--- src/rtl/tick_timer_arb.sv ---
// -----------------------------------------------------------------------------
// tick_timer_arb
//
// Purpose:
//   One shared delay down-counter, time-multiplexed between NREQ requesters
//   by round-robin arbitration. A requester asks to wait dly ticks of either
//   the microsecond or the millisecond strobe. It holds req until it sees a
//   level done, then drops req to hand the timer back.
//
// Parameters:
//   NREQ  number of requesters (2..8)
//   CW    delay count width in ticks
//
// Ports:
//   clk_i      clock (the only clock)
//   rst_ni     asynchronous active-low reset
//   us_tck_i   1-cycle microsecond strobe, synchronous to clk_i
//   ms_tck_i   1-cycle millisecond strobe, synchronous to clk_i
//   req_i      per-requester request level
//   unit_i     per-requester tick select: 0 = us_tck_i, 1 = ms_tck_i
//   dly_i      per-requester delay; slice i = dly_i[i*CW +: CW]
//   gnt_o      one-hot grant, registered
//   done_o     one-hot completion level, registered
//   busy_o     timer owned (state is not IDLE)
//   remain_o   live count, 0 in IDLE          (TICK_TIMER_REMAIN_EN only)
//   owner_o    index of the granted requester (TICK_TIMER_REMAIN_EN only)
//
// Optional feature macro: TICK_TIMER_REMAIN_EN adds remain_o/owner_o for
// debug display. Core behaviour is the same with or without it.
// -----------------------------------------------------------------------------
module tick_timer_arb #(
    parameter int NREQ = 4,
    parameter int CW   = 16
) (
    input  logic                      clk_i,
    input  logic                      rst_ni,
    input  logic                      us_tck_i,
    input  logic                      ms_tck_i,
    input  logic [NREQ-1:0]           req_i,
    input  logic [NREQ-1:0]           unit_i,
    input  logic [NREQ*CW-1:0]        dly_i,
    output logic [NREQ-1:0]           gnt_o,
    output logic [NREQ-1:0]           done_o,
    output logic                      busy_o
`ifdef TICK_TIMER_REMAIN_EN
    ,
    output logic [CW-1:0]             remain_o,
    output logic [$clog2(NREQ)-1:0]   owner_o
`endif
);

    localparam int IDX_W = $clog2(NREQ);

    localparam logic [1:0] ST_IDLE  = 2'd0;
    localparam logic [1:0] ST_COUNT = 2'd1;
    localparam logic [1:0] ST_DONE  = 2'd2;

    logic [1:0]       state_q,  state_d;
    logic [CW-1:0]    cnt_q,    cnt_d;
    logic             usel_q,   usel_d;
    logic [NREQ-1:0]  gnt_q,    gnt_d;
    logic [NREQ-1:0]  done_q,   done_d;
    logic [IDX_W-1:0] owner_q,  owner_d;
    logic [IDX_W-1:0] rrPtr_q,  rrPtr_d;

    logic             winFound;
    logic [IDX_W-1:0] winIdx;
    logic [IDX_W-1:0] candIdx;
    logic [CW-1:0]    winDly;
    logic             tickSel;
    logic             ownerReq;

    // Round-robin pick: scan offsets from the highest down so that the
    // request closest at-or-after rrPtr_q is the last one written and wins.
    always_comb begin
        winFound = 1'b0;
        winIdx   = '0;
        candIdx  = '0;
        for (int k = NREQ - 1; k >= 0; k--) begin
            candIdx = IDX_W'((int'(rrPtr_q) + k) % NREQ);
            if (req_i[candIdx]) begin
                winFound = 1'b1;
                winIdx   = candIdx;
            end
        end
    end

    assign winDly   = dly_i[winIdx*CW +: CW];
    // Only the tick matching the owner's unit counts, even if both strobe together.
    assign tickSel  = usel_q ? ms_tck_i : us_tck_i;
    assign ownerReq = req_i[owner_q];

    // Next-state logic for the IDLE -> COUNT -> DONE -> IDLE handshake.
    // unit/dly are looked at only on the grant edge; afterwards the owner's
    // req level alone decides whether the transaction continues.
    always_comb begin
        state_d = state_q;
        cnt_d   = cnt_q;
        usel_d  = usel_q;
        gnt_d   = gnt_q;
        done_d  = done_q;
        owner_d = owner_q;
        rrPtr_d = rrPtr_q;
        unique case (state_q)
            ST_IDLE: begin
                if (winFound) begin
                    gnt_d         = '0;
                    gnt_d[winIdx] = 1'b1;
                    owner_d       = winIdx;
                    cnt_d         = winDly;
                    usel_d        = unit_i[winIdx];
                    rrPtr_d       = IDX_W'((int'(winIdx) + 1) % NREQ);
                    if (winDly == '0) begin
                        done_d         = '0;
                        done_d[winIdx] = 1'b1;
                        state_d        = ST_DONE;
                    end else begin
                        state_d = ST_COUNT;
                    end
                end
            end
            ST_COUNT: begin
                // An abort takes priority over a tick arriving in the same cycle.
                if (!ownerReq) begin
                    gnt_d   = '0;
                    cnt_d   = '0;
                    state_d = ST_IDLE;
                end else if (tickSel) begin
                    if (cnt_q <= CW'(1)) begin
                        cnt_d           = '0;
                        done_d          = '0;
                        done_d[owner_q] = 1'b1;
                        state_d         = ST_DONE;
                    end else begin
                        cnt_d = cnt_q - CW'(1);
                    end
                end
            end
            ST_DONE: begin
                if (!ownerReq) begin
                    gnt_d   = '0;
                    done_d  = '0;
                    state_d = ST_IDLE;
                end
            end
            default: begin
                gnt_d   = '0;
                done_d  = '0;
                cnt_d   = '0;
                state_d = ST_IDLE;
            end
        endcase
    end

    // State registers; reset restarts arbitration from requester 0.
    always_ff @(posedge clk_i or negedge rst_ni) begin
        if (!rst_ni) begin
            state_q <= ST_IDLE;
            cnt_q   <= '0;
            usel_q  <= 1'b0;
            gnt_q   <= '0;
            done_q  <= '0;
            owner_q <= '0;
            rrPtr_q <= '0;
        end else begin
            state_q <= state_d;
            cnt_q   <= cnt_d;
            usel_q  <= usel_d;
            gnt_q   <= gnt_d;
            done_q  <= done_d;
            owner_q <= owner_d;
            rrPtr_q <= rrPtr_d;
        end
    end

    assign gnt_o  = gnt_q;
    assign done_o = done_q;
    assign busy_o = (state_q != ST_IDLE);

`ifdef TICK_TIMER_REMAIN_EN
    assign remain_o = (state_q == ST_IDLE) ? '0 : cnt_q;
    assign owner_o  = owner_q;
`endif

endmodule

--- config.mk ---
export PLATFORM = asap7
export DESIGN_NAME = tick_timer_arb
export DESIGN_NICKNAME = d
export VERILOG_FILES = /design/src/rtl/tick_timer_arb.sv
export SDC_FILE = /design/constraint.sdc
export NUM_CORES = 1
export LEC_CHECK = 0
export BUFFER_PORTS_ARGS = -buffer_cell BUFx2_ASAP7_75t_R
export CAP_MARGIN = 5
export CORE_MARGIN = 1
export CORE_UTILIZATION = 30
export CORNER = WC
export CTS_BUF_LIST = BUFx2_ASAP7_75t_R
export DETAILED_ROUTE_END_ITERATION = 8
export HOLD_SLACK_MARGIN = 6.0
export PLACE_DENSITY = 0.55
export REMOVE_ABC_BUFFERS = 1
export SETUP_SLACK_MARGIN = 40.0
export SKIP_LAST_GASP = 1
export SLEW_MARGIN = 20
export SYNTH_ARGS = -nofsm -noshare
export SYNTH_HDL_FRONTEND = slang
export SYNTH_SLANG_ARGS = --single-unit
--- constraint.sdc ---
# times in ps, capacitances in fF
create_clock -name clk_i -period 979 [get_ports clk_i]
set_clock_uncertainty 10 [all_clocks]
set_input_delay 195.8 -clock clk_i [delete_from_list [all_inputs] [get_ports clk_i]]
set_output_delay 195.8 -clock clk_i [all_outputs]
set_load 1 [all_outputs]
# Yosys cells after proc, flatten, opt, wreduce, memory -nomap -nowiden
# Index checks and enable logic that the tools add are counted.
# totals
out_inout_bits,9
in_bits,76
word_cells,91
reg_bits,31
# op_classes
n_eq_ne,11
n_reduce_logical,11
order_cmp,9
bitwise_logic,1
muxes,46
n_shift,1
add_sub_neg,5
# op_table
operator,n
2-to-1 mux 16 bit,4
indexed part select 64 x 7 -> 16 bit,1
one-hot mux 16 bit (3 select lines),1
2-to-1 mux 4 bit,7
2-to-1 mux 2 bit,10
< comparator 2 x 3 -> 1 bit (second input constant),6
less-or-equal comparator 16 x 1 -> 1 bit (second input constant),1
logical NOT 16 bit,1
subtractor 16 x 1 -> 16 bit (second input constant),1
!= test 2 bit (second input constant),7
2-to-1 mux 1 bit,13
binary-select mux 1 bit (select 2 bit),6
one-hot mux 4 bit (3 select lines),1
one-hot mux 4 bit (2 select lines),1
!= test 3 bit (second input constant),2
one-hot mux 2 bit (3 select lines),1
AND reduction 6 bit,1
adder 2 x 1 -> 2 bit (second input constant),2
adder 2 bit (second input constant),2
demux 1 bit (select 2 bit),2
>= comparator 2 x 1 -> 1 bit (second input constant),2
AND reduction 2 bit,2
AND reduction 4 bit,1
AND reduction 3 bit,1
other kinds (7),8

# Logic depth before layout (Yosys ltp)
# depth
ltp_word,14
ltp_mapped,12
mapped_depth_nobuf,10

# Worst setup path after synthesis
# OpenSTA, ideal clock, no wires.
# synth_path
path_kind,input-to-reg
start,input req_i[1]
end,"register done_q[1], in the netlist done_o[1]"
setup_slack_ps,247.1
required_ps,930.5
path_stages,12
setup_ps,38.5
t_arrival_ps,683.4
path_buffers,2
path_cell_list,AO21x1 AND2x2 AO21x1 BUFx3 BUFx4f AND3x1 OR4x1 OR4x1 OR4x1 OA21x2 OR3x1 OAI21x1
# synth_between
elab_chain_cells,13
elab_cells_between_ends,33
classes_between,order compare: 2; eq/ne: 4; shift: 1; mux: 23; reduce/logical: 3
# synth_lines
item,line_no,text
start: declaration,39,"input logic [NREQ-1:0] req_i,"
"parallel branches: the longest is 13 deep, another holds indexed part select 64 x 7 -> 16 bit",--,
end signal: assignment,170,done_q <= done_d;
end: declaration,62,"logic [NREQ-1:0] done_q, done_d;"
# Several ways; the timed one is not identified. The select of a mux whose other input is x is not followed.
# A chain may end at the register's enable or synchronous reset.

# Worst setup path in the final report
# layout_path
start,input req_i[0]
end,"register done_q[1], in the netlist done_o[1]"
# Same word-level chain as after synthesis.

==> flow_summary.toml <==
[sta]
rsz0062_at_grt = "false"
final-max-slew-violation-count = 0
finalSetupTns_ps = 0
worst_pin_slew_ps = 217.0
fin_crit_ps = 774.9
setup_viol = 0
fmax_mhz = 1290
hold_violations = 0
relSlewSlack_pct = 32.19
post-route-worst-setup-slack_ps = 204.1
fin_crit_sh_pct = 79.16

[final_layout]
finalNetCount = 496
drive_above_1_share_pct = 33.49
final_cell_mix = "89 x BUFx2, 69 x AND3x1, 32 x AO21x1"
final_common_cell = "BUFx2"
area_growth_pct = 22.36
finalNonFillerCells = 503
n_fill_cell = 677
antenna_cells = 0

[logic_synthesis]
ys_types = 29
syn_avg_cell_area_um2 = 0.1189
syn_inst = 324
yosysSeqAreaShare_pct = 30.50
syn_area_um2 = 38.54
synth_seq_cells = 31
yosysWarnings = 1

[floorplanning]
coreArea_um2 = 124.9
ios = 85
die_area_um2 = 177.8
num_rows = 41
start_util_pct = 30.84
die_y_um = 13.33
dieWidth_um = 13.33

[grt]
grt-ovfl-total = 0
grt_max_degree = 41
grt_pass1_wl_um = 1592
grt_pass1_vias = 3135
grtUsageTotal_pct = 6.867

[cts]
ctsHtreeMaxLevel = 2
clock_sinks = 31
postCtsSetupBuffers = 0
cts_tree = "done"
cts_buffers = 5
cts.clk_slew.worst_paths_ps = 55
root_buffer = "BUFx2"
clk_latency_ps = 79
ctsHoldBuffers = 0
cts.repair.resized = 0
clock_path_buffers = 2

[place]
pre_cts_slack_ps = 119.0
hpwl_um = 768.8
io_buffers = 84
place.gp.congestion = 0.5345
dp_cells = 495

[route]
dr.pass1.iters = 3
drtIter0Drc = 109
routed_wirelength_um = 1028
drcViolationCount = 0
vias_per_cell = 7.004
postRouteAntennaNets = 0
vias = 3523
wire_per_inst_um = 2.044

[power_and_ir_drop]
p_leak_uw = 0.4500
ir_drop_mv = 2.667
power_density_nw_per_um2 = 5160

[setup_path]
required_ps = 1017
crit_arrival_ps = 813
crit_path_end_kind = "flop"
start_kind = "input pin"
cp_max_fo = 38
criticalPathCategory = "in2reg"

[status]
outcome = "complete, no violations"

[job]
drv_cap = 0

[min_path]
hold_class = "reg2reg"
==> registers in the layout, indices dropped and copies added (netlist names) <==
signal and cells:
cnt_q 16, done_o 4, gnt_o 4, owner_q 2, rrPtr_q 2, state_q 2
usel_q 1
==> Yosys cell counts (all sizes together) <==
cell type,instances,share of area (%)
AND2,20,4.5
OA211,2,0.61
OA33,1,0.38
AND4,5,1.3
AO221,3,1.1
AOI211,1,0.45
AO21,32,7.3
OAI21,7,2.1
TIEHI,1,0.11
AO32,15,4.5
OR2,2,0.45
AO211,1,0.61
OR4,19,5.0
OR3,11,2.5
DFFASRHQN,31,30
AOI221,1,0.53
OAI22,3,1.1
NOR2,11,2.6
NAND2,7,1.6
INV,24,2.7
AOI22,3,1.1
OA21,18,4.8
AOI21,8,2.4
AND3,69,16
AND5,1,0.30
BUF,28,5.5
==> through the flow <==
step | util (%) | total power, µW | hold slack [ps] | cell area [µm²]
finish | 37.74 | 243.3 | 71.58 | 47.15
global placement | 37.30 | 227.2 | 73.08 | 46.60
global route | 37.74 | 255.2 | 74.04 | 47.15
floorplan | - | 197.9 | 69.06 | 37.72
CTS | 37.74 | 244.1 | 73.06 | 47.15
detailed placement | 37.30 | 228.0 | 73.54 | 46.60
==> final cells by class <==
cell class	instances	area, µm²	area share, %
tie	31	1.356	2.876
tap	82	2.391	5.071
clock inverter	3	0.1895	0.4020
inverter	24	1.050	2.226
multi-input combinational	240	23.58	50.00
timing repair buffer	87	6.474	13.73
sequential	31	11.75	24.92
clock buffer	5	0.3645	0.7730
==> final timing paths <==
kind / start / endpoint / slack, ps / cells past startpoint
worst max-delay path: req_i[0] / done_o[1] / 204 / 11
min in group asynchronous: rst_ni / cnt_q[8] / 141 / 1
worst min register to register: done_o[3] / done_o[3] / 72 / 1
worst min-delay path: done_o[3] / done_o[3] / 72 / 1
worst max register to register: rrPtr_q[1] / done_o[1] / 238 / 11
max in group asynchronous: rst_ni / usel_q / 764 / 1
==> report_power, final <==
part | total [µW] | internal (µW) | leakage, µW | switching, µW
clock network | 15.6 | 4.86 | 0.00719 | 10.7
registers | 60.5 | 45.9 | 0.0679 | 14.6
logic | 167 | 81.2 | 0.375 | 85.5
==> layer usage <==
metal  GRT usage, %  wire length, µm
M6                0                0
M5            1.206               17
M7                0                0
M3            12.03              437
M2            17.99              457
M4            2.596              114
==> logic make-up (layout without fill, tap and decap cells) <==
| kind of cell | Yosys count | in the layout | synth area share, % |
|---|---|---|---|
| DFF | 31 | 31 | 30.50 |
| AOI/OAI and AO/OA | 95 | 95 | 27.09 |
| other | 1 | 31 | 0.1135 |
| and+or+nand+nor | 145 | 145 | 34.05 |
| buffers and inverters | 52 | 119 | 8.248 |
==> critical path, stage by stage <==
cell     delay, ps
BUFx2           35
AND2x2          35
AO21x1          38
AO221x2        121
AND3x1          53
OR4x1           72
OR4x1           63
OR4x1           67
OA21x2          55
OR3x1           54
OAI21x1         14
Note: power is estimated with default switching activity, not from simulation.
